<file path="src/rtl/spi_slave_seq.sv">
// Byte sequencer for spi_slave: feeds TX bytes, captures RX bytes, tracks frames on ssn.
// Host side sees show-ahead TX/RX FIFOs, sticky error flags and a per-frame byte count.
module spi_slave_seq #(
    parameter int         FIFO_DEPTH = 4,
    parameter logic [7:0] FILL_BYTE  = 8'hFF
) (
    input  logic       clk,
    input  logic       rst_n,
    input  logic       cfg_en,
    input  logic       cfg_cpol,
    input  logic       cfg_cpha,
    input  logic [7:0] tx_wdata,
    input  logic       tx_wr,
    output logic       tx_full,
    output logic [7:0] rx_rdata,
    input  logic       rx_rd,
    output logic       rx_empty,
    input  logic       clr_flags,
    output logic       tx_underrun,
    output logic       rx_overrun,
    output logic       frame_done,
    output logic [7:0] frame_len,
    input  logic       ssn,
    input  logic       tr_done_s,
    input  logic [7:0] data_r_s,
    output logic [7:0] data_s,
    output logic [7:0] spcon_s
);
    localparam int AW = $clog2(FIFO_DEPTH);
    localparam logic [AW:0] PTR_ONE = 1;

    typedef enum logic [1:0] {ST_IDLE, ST_ACTIVE, ST_END} state_t;

    state_t      state, state_nxt;
    logic        ssn_m, ssn_s;
    logic        cur_valid;
    logic [7:0]  cnt, cnt_nxt;
    logic [7:0]  tx_mem [FIFO_DEPTH];
    logic [7:0]  rx_mem [FIFO_DEPTH];
    logic [AW:0] tx_wp, tx_rp, rx_wp, rx_rp;
    logic        tx_empty, rx_full;
    logic        en_l, tr;
    logic        tx_push, tx_pop, rx_push, rx_pop, rx_drop;
    logic [7:0]  tx_head;

    always_ff @(posedge clk or negedge rst_n) begin
        if (!rst_n) begin
            ssn_m <= 1'b1;
            ssn_s <= 1'b1;
        end else begin
            ssn_m <= ssn;
            ssn_s <= ssn_m;
        end
    end

    // Enable is the copy latched into spcon_s, so it is frozen for the whole frame.
    assign en_l = spcon_s[0];
    assign tr   = tr_done_s && (state == ST_ACTIVE) && en_l;

    always_ff @(posedge clk or negedge rst_n) begin
        if (!rst_n) state <= ST_IDLE;
        else        state <= state_nxt;
    end

    always_comb begin
        state_nxt  = state;
        frame_done = 1'b0;
        case (state)
            ST_IDLE:   if (!ssn_s && en_l) state_nxt = ST_ACTIVE;
            ST_ACTIVE: if (ssn_s) state_nxt = ST_END;
            ST_END: begin
                frame_done = 1'b1;
                state_nxt  = ST_IDLE;
            end
            default:   state_nxt = ST_IDLE;
        endcase
    end

    assign tx_empty = (tx_wp == tx_rp);
    assign tx_full  = (tx_wp[AW] != tx_rp[AW]) && (tx_wp[AW-1:0] == tx_rp[AW-1:0]);
    assign rx_empty = (rx_wp == rx_rp);
    assign rx_full  = (rx_wp[AW] != rx_rp[AW]) && (rx_wp[AW-1:0] == rx_rp[AW-1:0]);
    assign tx_head  = tx_mem[tx_rp[AW-1:0]];
    assign rx_rdata = rx_empty ? 8'h00 : rx_mem[rx_rp[AW-1:0]];

    assign tx_push = tx_wr && !tx_full;
    assign tx_pop  = !tx_empty && (((state == ST_IDLE) && !cur_valid) || tr);
    // A pop on a full RX frees the slot the same cycle, so the push still lands.
    assign rx_pop  = rx_rd && !rx_empty;
    assign rx_push = tr && (!rx_full || rx_rd);
    assign rx_drop = tr && rx_full && !rx_rd;

    always_ff @(posedge clk) begin
        if (tx_push) tx_mem[tx_wp[AW-1:0]] <= tx_wdata;
        if (rx_push) rx_mem[rx_wp[AW-1:0]] <= data_r_s;
    end

    always_ff @(posedge clk or negedge rst_n) begin
        if (!rst_n) begin
            tx_wp <= '0;
            tx_rp <= '0;
            rx_wp <= '0;
            rx_rp <= '0;
        end else begin
            if (tx_push) tx_wp <= tx_wp + PTR_ONE;
            if (tx_pop)  tx_rp <= tx_rp + PTR_ONE;
            if (rx_push) rx_wp <= rx_wp + PTR_ONE;
            if (rx_pop)  rx_rp <= rx_rp + PTR_ONE;
        end
    end

    always_comb begin
        cnt_nxt = cnt;
        if ((state == ST_IDLE) && (state_nxt == ST_ACTIVE)) cnt_nxt = 8'd0;
        else if (tr && (cnt != 8'hFF))                       cnt_nxt = cnt + 8'd1;
    end

    always_ff @(posedge clk or negedge rst_n) begin
        if (!rst_n) begin
            data_s      <= FILL_BYTE;
            cur_valid   <= 1'b0;
            spcon_s     <= 8'h00;
            tx_underrun <= 1'b0;
            rx_overrun  <= 1'b0;
            cnt         <= 8'd0;
            frame_len   <= 8'd0;
        end else begin
            cnt <= cnt_nxt;
            if (state == ST_IDLE) spcon_s <= {5'b0, cfg_cpol, cfg_cpha, cfg_en};
            if (tr) begin
                data_s    <= tx_empty ? FILL_BYTE : tx_head;
                cur_valid <= !tx_empty;
            end else if (tx_pop) begin
                data_s    <= tx_head;
                cur_valid <= 1'b1;
            end
            if (tr && !cur_valid) tx_underrun <= 1'b1;
            else if (clr_flags)   tx_underrun <= 1'b0;
            if (rx_drop)          rx_overrun  <= 1'b1;
            else if (clr_flags)   rx_overrun  <= 1'b0;
            // Capture the post-update count so a byte finishing on the exit cycle is included.
            if ((state == ST_ACTIVE) && (state_nxt == ST_END)) frame_len <= cnt_nxt;
        end
    end

endmodule

</file>
<file path="config.mk">
export PLATFORM = ihp-sg13g2
export DESIGN_NAME = spi_slave_seq
export DESIGN_NICKNAME = d
export VERILOG_FILES = /design/src/rtl/spi_slave_seq.sv
export SDC_FILE = /design/constraint.sdc
export NUM_CORES = 1
export LEC_CHECK = 0
export ABC_AREA = 1
export BUFFER_PORTS_ARGS = -buffer_cell sg13g2_buf_1
export CAP_MARGIN = 30
export CORE_ASPECT_RATIO = 1.25
export CORE_MARGIN = 24
export CORE_UTILIZATION = 52
export CTS_CLUSTER_SIZE = 5
export DETAILED_ROUTE_END_ITERATION = 10
export GPL_ROUTABILITY_DRIVEN = 0
export GPL_TIMING_DRIVEN = 0
export PLACE_DENSITY = 0.78
export SLEW_MARGIN = 20
export SYNTH_ARGS = -nofsm -noshare
export SYNTH_HDL_FRONTEND = slang
export SYNTH_SLANG_ARGS = --single-unit
</file>
<file path="constraint.sdc">
create_clock -name clk -period 1.06 [get_ports clk]
set_input_delay 0.106 -clock clk [delete_from_list [all_inputs] [get_ports clk]]
set_output_delay 0.106 -clock clk [all_outputs]
set_load 0.03 [all_outputs]
</file>
==> results of run 1 <==
metrics by stage:
| stage | utilization [%] | cell area, µm² | TNS [ps] | std cells |
|---|---|---|---|---|
| 5_1_grt | 75.83 | 12860 | -20260 | 776 |
| 3_3_place_gp | 58.93 | 9996 | -29330 | 658 |
| 3_5_place_dp | 60.00 | 10180 | -28850 | 683 |
| 4_1_cts | 74.99 | 12720 | -6022 | 774 |
| 2_1_floorplan | - | 9582 | 0 | 601 |
| 6_report | 75.83 | 12860 | -11020 | 776 |
cell usage in the layout (no fill, tap or decap), types with 2 or more instances in the layout:
master / Yosys / layout
a21oi_1: 28 / 21
tielo: 1 / 5
xnor2_1: 8 / 8
dlygate4sd3_1: 0 / 11
nand3_1: 15 / 15
buf_1: 12 / 98
xor2_1: 7 / 7
mux2_1: 4 / 4
inv_4: 0 / 2
and2_1: 3 / 3
nand2b_1: 6 / 6
nand2_1: 98 / 74
o21ai_1: 88 / 88
dfrbpq_1: 110 / 98
nor2b_1: 4 / 3
a21oi_2: 0 / 7
nor3_2: 2 / 3
buf_2: 3 / 23
tiehi: 1 / 64
a221oi_1: 16 / 16
buf_8: 5 / 31
nand3b_1: 3 / 3
nor2_1: 33 / 13
inv_1: 67 / 63
inv_2: 1 / 5
dfrbpq_2: 0 / 12
nor2_2: 2 / 22
nand2_2: 4 / 28
buf_16: 0 / 32
buf_4: 9 / 7
Yosys cell counts (3+ instances only):
cell type / count / share of area, %
nor2_1: 33 / 2.6
mux2_1: 4 / 0.80
a221oi_1: 16 / 2.6
nand2b_1: 6 / 0.60
nand2_2: 4 / 0.48
nand3_1: 15 / 1.5
dfrbpq_1: 110 / 59
inv_1: 67 / 4.0
and2_1: 3 / 0.30
nand3b_1: 3 / 0.42
buf_4: 9 / 1.4
xor2_1: 7 / 1.1
nand2_1: 98 / 7.8
xnor2_1: 8 / 1.3
a21oi_1: 28 / 2.8
buf_2: 3 / 0.30
buf_1: 12 / 0.96
o21ai_1: 88 / 8.8
buf_8: 5 / 1.3
nor2b_1: 4 / 0.40
per-layer routing:
| layer | share of wire, % | GRT usage (%) | vias to the layer above |
|---|---|---|---|
| Metal1 | - | - | 2250 |
| Metal5 | 0.23 | 0 | - |
| Metal2 | 56 | 24.76 | 2192 |
| Metal3 | 38 | 11.89 | 187 |
| Metal4 | 6.6 | 0.8852 | 9 |
registers in the layout, summed over array words and instances (netlist names):
signal / count
data_s: 8
rx_mem: 32
frame_len: 8
state: 2
ssn_s: 1
tx_wp: 3
rx_rp: 3
cnt: 8
ssn_m: 1
cur_valid: 1
tx_rp: 3
rx_wp: 3
tx_mem: 32
tx_underrun: 1
rx_overrun: 1
spcon_s: 3
worst register-to-register path, stage delays in order (launching register included):
cell	delay [ps]
dfrbpq_2	200
buf_1	80
xor2_1	120
nor2_2	60
nand3b_1	50
buf_4	110
buf_1	80
nand3_1	70
buf_2	110
buf_8	90
buf_16	80
o21ai_1	100
kinds of logic after synthesis:
family | Yosys count | synth area share, %
simple gates | 173 | 15.06
compound gates | 133 | 14.26
flops | 110 | 59.25
buf+inv | 97 | 8.079
xor+xnor | 15 | 2.394
mux | 4 | 0.7979
other cells | 2 | 0.1596
power breakdown:
part | switching, mW | internal, mW
clock network | 1.15 | 2.26
logic | 3.58 | 3.09
registers | 0.595 | 7.91
cell type report:
type,count,area (µm²),share of cell area [%]
Clock inverter,2,10.89,0.08464
Multi-Input combinational cell,325,3166,24.62
Buffer,25,486.3,3.780
Tie cell,69,500.8,3.893
Timing Repair Buffer,160,2148,16.70
Sequential cell,110,5411,42.07
Inverter,68,390.1,3.033
Clock buffer,17,749.3,5.826
path summary, 6_finish.rpt:
kind | start | slack, ps | cells past startpoint | endpoint
max in group asynchronous | rst_n | 380 | 4 | spcon_s[1]
min reg2reg | ssn_m | 190 | 0 | ssn_s
min in group asynchronous | rst_n | 160 | 2 | rx_rp[2]
max | rx_rp[0] | -240 | 8 | rx_rdata[6]
max reg2reg | rx_rp[0] | -240 | 11 | rx_mem[0][2]
min | cfg_cpol | 30 | 2 | spcon_s[2]
repair_timing:
action	in CTS	in global routing
cloned	0	0
hold buffers	11	0
setup endpoints to repair	108	110
hold endpoints to repair	11	0
setup buffers	69	3
resized for setup	182	28
pin swaps	35	15
==> impl_metrics.csv, run 1 <==
group,metric,value,unit
timing,hold-worst-slack,27.58,ps
timing,timing.final.ws_setup,-240.7,ps
detailed_routing,dr.pass1.iters,4,
cts,cts.sinks,110,
layout,final_nets,802,
timing,worst_pin_slew,259.5,ps
power,report.power.total,18.59,mW
floorplanning,initial_utilization,53.63,%
min_path,hold_class,"primary input to flop",
floorplanning,tap_cells,0,
setup_path,cp_data_arrival_time,1190,ps
placed_design,dp_hpwl,13.16,mm
outcome,status,"finished with violations",
timing,hold_viol_final,0,
timing,slew_violations,0,
setup_path,crit_chain,"buf_8, buf_16, buf_1, o21ai_1, a21oi_1, a221oi_1, nor2_2, buf_8",
synth,synthDistinctLibCells,28,
cts,numCtsBuffers,17,
setup_path,worstSetupEndpointType,"output pin",
detailed_routing,drt-metal2-wl,11.99,mm
cts,h-tree-depth,4,
global_route,grt_usage,8.980,%
layout,antenna_cells,0,
layout,drive_above_1_share,22.29,%
detailed_routing,wire_per_inst,27.74,µm
floorplanning,die-area,0.03257,mm²
floorplanning,die_h,195.9,µm
setup_path,crit_family,"buffers and inverters",
setup_path,slowest_delay,200,ps
power,vdd_drop_max,0.01825,V
cts,clk_pin_slew,30,ps
outcome,violations,"fanout limit, setup timing",
floorplanning,io_pins,63,
layout,fillers,654,
timing,setup_viol,99,
timing,period_minus_slack,1301,ps
detailed_routing,finalWirelength,21.52,mm
timing,fmax,0.7688,GHz
placed_design,pre_cts_ws,-517.6,ps
timing,slew_headroom,89.65,%
synth,ys_ff_latch,110,
setup_path,cp_num_buf_inv,4,
setup_path,cp.required,950,ps
placed_design,portBuffers,57,
detailed_routing,dr.first_iter.drc_count,327,
synth,ys.flop_type,"dfrbpq_1",
detailed_routing,wl_metal3,8.074,mm
setup_path,crit_path_max_fanout,7,
timing,rsz0062_at_grt,"true",
cts,clockBufferDepth,2,
cts,cts-root-buf,"buf_8",
global_route,grt_max_degree,17,
timing,drv_fanout,1,
detailed_routing,vias_per_cell,5.977,
cts,tritoncts,"done",
detailed_routing,num_vias,4638,
global_route,grt_pass1_vias,4706,
synth,synth_cells,534,
timing,period_share,122.7,%
floorplanning,core,0.01696,mm²
synth,yosysSeqAreaShare,59.25,%
detailed_routing,drc_errors,0,
job,drv_cap,0,
setup_path,crit_type,"flop to output pin",
setup_path,worstSetupStartpointType,"flop",
setup_path,cpMaxStageDelayCell,"dfrbpq_2",
global_route,grt-ovfl-total,0,
cts,insertion_delay,300,ps
synth,syn_area,0.009096,mm²
global_route,antenna_found_initial,0,
detailed_routing,wl_metal4,1.411,mm
synth,ys_warn_count,1,
power,p_per_area,1445,mW/mm²
floorplanning,die_w,166.3,µm
power,p_leak,380.5,nW
layout,area_delta_synth_final,41.41,%
detailed_routing,ant_nets,0,
setup_path,crit_top_cell,"buf_8",
floorplanning,rows,38,
global_route,grt_pass1_wl,33.27,mm
timing,skew,12.18,ps
synth,avgSynthCellArea,17.03,µm²
Power figures use the tool's default switching activity.
==> run 2, diff against run 1 <==
- SKIP_CTS_REPAIR_TIMING: default -> 1
==> run 2 against run 1 <==
Against the previous run:
- the flow finishes with violations (hold timing, fanout limit, setup timing)
- first-iteration DRC count grew 34%
- sequential power about the same
- wire length is 7.1% higher
- clock skew increased by 15 ps
- global-route usage down 1.6 points
- combinational power increased by 3%
- clock power is 1% higher
- count of clock-buffer cells in the layout unchanged
- die area is the same
- cell area is 1.1% higher
- final cell count is 1.0% higher
- via count is 5.2% higher
==> impl_metrics.csv, run 2 (synthesis gave the netlist of run 1 again) <==
group,metric,value,unit
floorplanning,tap_cells,0,
floorplanning,die-area,0.03257,mm²
cts,cts.sinks,110,
timing,slew_headroom,89.36,%
placed_design,dp_hpwl,13.16,mm
job,drv_cap,0,
detailed_routing,wl_metal4,1.827,mm
setup_path,crit_type,"flop to output pin",
min_path,hold_class,"primary input to flop",
floorplanning,rows,38,
layout,antenna_cells,0,
layout,final_cells,784,
cts,clockBufferDepth,2,
timing,rsz0062_at_grt,"true",
setup_path,startpoint,"rx_rp[2]",
cts,clk_pin_slew,30,ps
layout,fillers,625,
detailed_routing,ant_nets,0,
global_route,grt_pass1_wl,27.55,mm
timing,hold-worst-slack,-8.444,ps
detailed_routing,drc_errors,0,
timing,fmax,0.7643,GHz
global_route,grt_max_degree,17,
setup_path,worstSetupEndpointType,"output pin",
detailed_routing,dr.pass1.iters,5,
setup_path,crit_path_max_fanout,8,
power,p_leak,380.0,nW
global_route,antenna_found_initial,0,
cts,insertion_delay,310,ps
floorplanning,initial_utilization,53.63,%
cts,tritoncts,"done",
detailed_routing,num_vias,4880,
outcome,status,"finished with violations",
min_path,holdCritStartpoint,"cfg_cpol",
global_route,grt_pass1_vias,4143,
outcome,violations,"hold timing, fanout limit, setup timing",
cts,cts-root-buf,"buf_8",
detailed_routing,vias_per_cell,6.224,
cts,h-tree-depth,4,
power,vdd_drop_max,0.01941,V
timing,slew_violations,0,
floorplanning,die_h,195.9,µm
detailed_routing,dr.first_iter.drc_count,439,
timing,worst_pin_slew,266.9,ps
detailed_routing,drt-metal2-wl,12.85,mm
floorplanning,io_pins,63,
layout,final_core_util,76.66,%
setup_path,cp_data_arrival_time,1200,ps
layout,area_delta_synth_final,42.95,%
global_route,grt-ovfl-total,0,
detailed_routing,finalWirelength,23.05,mm
layout,drive_above_1_share,21.30,%
timing,period_share,123.4,%
setup_path,worstSetupStartpointType,"flop",
timing,timing.final.ws_setup,-248.3,ps
layout,final_nets,810,
timing,drv_fanout,1,
timing,hold_viol_final,3,
floorplanning,core,0.01696,mm²
placed_design,dp.cells,683,
timing,skew,27.20,ps
timing,tns,-12680,ps
setup_path,cp.required,950,ps
detailed_routing,wire_per_inst,29.40,µm
layout,layout_common_cells,"buf_1 (112), dfrbpq_1 (97), o21ai_1 (88)",
placed_design,portBuffers,57,
setup_path,reg2reg_from,"state[1]",
detailed_routing,wl_metal3,8.335,mm
timing,period_minus_slack,1308,ps
cts,numCtsBuffers,17,
floorplanning,die_w,166.3,µm
global_route,grt_usage,7.349,%
layout,final_common_cell,"buf_1",
timing,setup_viol,104,
power,p_per_area,1448,mW/mm²
run 2: per-stage QoR:
step                      setup slack (ps)  instance area, µm²  total power [mW]
after floorplan                    0.03808                9582             11.36
after global placement              -393.1                9996             12.46
after detailed placement            -517.6               10180             12.79
after CTS                           -714.4               10940             16.20
after global routing                -366.3               13000             19.62
final                               -248.3               13000             18.83
run 2: per-layer routing:
layer | GRT usage (%) | share of wire [%]
Metal2 | 19.71 | 56
Metal4 | 0 | 7.9
Metal3 | 10.72 | 36
Metal5 | 0 | 0.15
run 2: layout make-up:
| cell class | count | area, µm² | area share (%) |
|---|---|---|---|
| flip-flops and latches | 110 | 5412 | 41.63 |
| multi-input cells | 325 | 3161 | 24.31 |
| repair buffers | 167 | 2246 | 17.28 |
| clock buffers | 17 | 749.3 | 5.763 |
| plain buffers | 26 | 524.4 | 4.033 |
| tie cells | 69 | 500.8 | 3.852 |
| inverters | 68 | 397.4 | 3.056 |
| clock inverters | 2 | 10.89 | 0.08373 |
run 2: critical path: stages (launching register included):
cell and delay, ps:
dfrbpq_1 220, xor2_1 160, nand2b_1 130, inv_2 60, buf_8 100, nor2_1 90
buf_2 140
run 2: final timing paths:
kind / end / slack [ps] / depth (start not counted)
worst min register to register: ssn_s / 190 / 0
min in group asynchronous: rx_rp[2] / 160 / 2
worst min-delay path: spcon_s[2] / -8 / 2
worst max register to register: cnt[2] / -240 / 11
worst max-delay path: rx_rdata[6] / -250 / 6
max in group asynchronous: cnt[3] / 360 / 4
run 2: report_power, final:
group | switching (mW) | total, mW | internal (mW)
logic | 3.67 | 6.84 | 3.17
clock network | 1.18 | 3.45 | 2.27
registers | 0.620 | 8.54 | 7.92
total | 5.47 | 18.8 | 13.4
==> run 3, diff against run 2 <==
- ABC_AREA: 1 -> default
- CTS_CLUSTER_SIZE: 5 -> 7
==> run 3 against run 2 <==
Against the previous run:
- the flow finishes with violations (fanout limit, setup timing)
- largest power group unchanged
- critical endpoint is now rx_rdata[1]
- clock power rose by 5%
- highest routed layer is now Metal4
- synthesized cell count shrank 29%
- sequential power about the same
- utilization is 6.4 points lower
==> impl_metrics.csv, run 3 <==
group,metric,value,unit
outcome,status,"finished with violations",
outcome,violations,"fanout limit, setup timing",
detailed_routing,drc_errors,0,
synth,syn_area,0.009067,mm²
setup_path,worstSetupStartpointType,"flop",
timing,period_minus_slack,1318,ps
synth,synth_cells,377,
synth,yosysMostFrequentCell,"dfrbpq_1",
floorplanning,io_pins,63,
synth,synth.top_cells.by_area,"dfrbpq_1 (59%), mux2_1 (14%), mux4_1 (6.7%)",
setup_path,crit_family,"buffers and inverters",
layout,antenna_cells,0,
placed_design,dp_hpwl,11.45,mm
timing,skew,6.686,ps
setup_path,slowest_delay,190,ps
setup_path,crit_type,"flop to output pin",
synth,ys_warn_count,1,
detailed_routing,wl_metal3,6.600,mm
timing,slew_headroom,89.22,%
floorplanning,die-area,0.03250,mm²
global_route,use_metal4,0,%
job,drv_cap,0,
placed_design,portBuffers,57,
layout,drive_above_1_share,18.17,%
detailed_routing,drt-metal2-wl,9.620,mm
synth,synth_common_cells,"dfrbpq_1 (110), mux2_1 (72), inv_1 (17), nand2_1 (17), mux4_1 (16)",
setup_path,reg2reg_to,"rx_mem[2][5]",
synth,post-synth-top-area-cell,"dfrbpq_1",
setup_path,worstSetupEndpointType,"output pin",
floorplanning,die_w,166.1,µm
setup_path,crit_path_max_fanout,6,
detailed_routing,dr.pass1.iters,4,
setup_path,reg2reg_slack,-240,ps
global_route,metal3_usage,9.973,%
floorplanning,initial_utilization,53.46,%
global_route,grt_usage,6.617,%
global_route,grt_pass1_vias,3458,
setup_path,cp_data_arrival_time,1210,ps
power,report.power.total,18.01,mW
timing,period_share,124.3,%
min_path,hold_end,"spcon_s[1]",
setup_path,cp.required,950,ps
timing,setup_viol,78,
synth,avgSynthCellArea,24.05,µm²
global_route,antenna_found_initial,0,
min_path,holdCritStartpoint,"cfg_cpha",
detailed_routing,wire_per_inst,27.81,µm
cts,insertion_delay,300,ps
setup_path,crit_chain,"buf_8, xor2_1, nor2_2, nand2_2, buf_8, buf_4, and2_1, buf_4",
timing,drv_fanout,1,
detailed_routing,num_vias,3305,
timing,tns,-9970,ps
global_route,top_usage_layer,"Metal2",
setup_path,reg2reg_from,"rx_wp[1]",
global_route,grt_max_degree,17,
layout,final_core_util,70.28,%
detailed_routing,dr.first_iter.drc_count,152,
layout,final_nets,602,
global_route,grtUsagemetal2,17.34,%
power,p_leak,426.3,nW
layout,area_delta_synth_final,31.48,%
power,vdd_drop_max,0.01896,V
synth,ys_ff_latch,110,
setup_path,cp_num_buf_inv,4,
cts,cts-root-buf,"buf_8",
global_route,grt-ovfl-total,0,
cts,numCtsBuffers,17,
timing,slew_violations,0,
synth,synth_top_area_share,59.44,%
floorplanning,core,0.01696,mm²
min_path,hold_class,"primary input to flop",
floorplanning,rows,38,
cts,clk_pin_slew,30,ps
synth,ys.flop_type,"dfrbpq_1",
cts,clockBufferDepth,2,
timing,rsz0062_at_grt,"true",
cts,h-tree-depth,4,
detailed_routing,ant_nets,0,
timing,timing.final.ws_setup,-258.0,ps
min_path,hold_depth,2,
setup_path,cpMaxStageDelayCell,"dfrbpq_2",
global_route,grt_pass1_wl,24.29,mm
setup_path,r2r_cells,9,
cts,tritoncts,"done",
floorplanning,die_h,195.6,µm
synth,yosysSeqAreaShare,59.44,%
power,p_per_area,1511,mW/mm²
detailed_routing,vias_per_cell,5.611,
timing,worst_pin_slew,270.2,ps
detailed_routing,wl_metal4,159,µm
cts,cts.sinks,110,
timing,fmax,0.7587,GHz
layout,layout_common_cells,"buf_1 (97), dfrbpq_1 (97), mux2_1 (72)",
synth,synthDistinctLibCells,32,
timing,hold_viol_final,0,
detailed_routing,finalWirelength,16.38,mm
floorplanning,tap_cells,0,
run 3: cell count changes after synthesis, moves of 4 or more:
cell      delta
a21oi_1     -20
a221oi_1    -16
and2_1       +7
buf_2        +6
inv_1       -50
mux2_1      +68
mux4_1      +16
nand2_1     -81
nand2b_1     +5
nand3_1      -7
nand4_1      +4
nor2_1      -21
o21ai_1     -73
xnor2_1      +4
run 3: layer usage:
metal	vias to the layer above	share of wire (%)
Metal5	-	0
Metal4	0	0.97
Metal1	1744	-
Metal3	32	40
Metal2	1529	59
run 3: worst max-delay path by stage:
stage | startpoint | end | slack [ps] | cells past startpoint
6_report | rx_wp[1] | rx_rdata[1] | -260 | 8
5_1_grt | rx_wp[1] | rx_rdata[1] | -330 | 8
4_1_cts | rx_rp[0] | rx_rdata[2] | -640 | 6
3_5_place_dp | rx_wp[0] | rx_mem[3][6] | -380 | 8
3_3_place_gp | rst_n | rx_rp[0] | -410 | 1
2_1_floorplan | rx_wp[0] | rx_mem[2][0] | 30 | 7
run 3: through the flow:
stage               setup WS (ps)  area [µm²]  cells  hold slack [ps]
finish                     -258.0       11920    589            16.24
global route               -334.1       11920    589           0.5796
CTS                        -639.6       10970    553           -100.2
detailed placement         -381.6       10110    521            193.5
global placement           -407.9        9968    501            188.2
floorplan                   32.48        9555    444            156.8
run 3: cell families (layout without fill, tap and decap cells):
group	Yosys count	in the layout	share of synthesized area (%)
other cells	2	69	0.1601
compound gates	25	25	2.602
flops	110	110	59.44
simple gates	86	86	8.665
xor+xnor	20	20	3.202
buf+inv	46	191	4.803
mux	88	88	21.13
run 3: worst register-to-register path: stages (launching register included):
cell and delay, ps:
dfrbpq_2 190, buf_8 80, xor2_1 150, nor2_2 80, buf_2 100, a21oi_2 110
buf_1 100, nand3b_1 90, buf_4 130, mux2_1 160
run 3: where the power goes:
part           switching (mW)  internal [mW]  total (mW)
Sequential              0.596           7.92        8.52
Clock                    1.21           2.40        3.61
Combinational            2.46           3.43        5.88
Total                    4.26           13.8        18.0
run 3: final cells by class:
cell class | instances | area (µm²)
clock buffer | 30 | 843.7
sequential | 110 | 5412
fill | 680 | 5040
clock inverter | 2 | 10.89
inverter | 17 | 99.79
timing repair buffer | 115 | 1337
buffer | 27 | 419.1
multi-input combinational | 219 | 3297
tie | 69 | 500.8
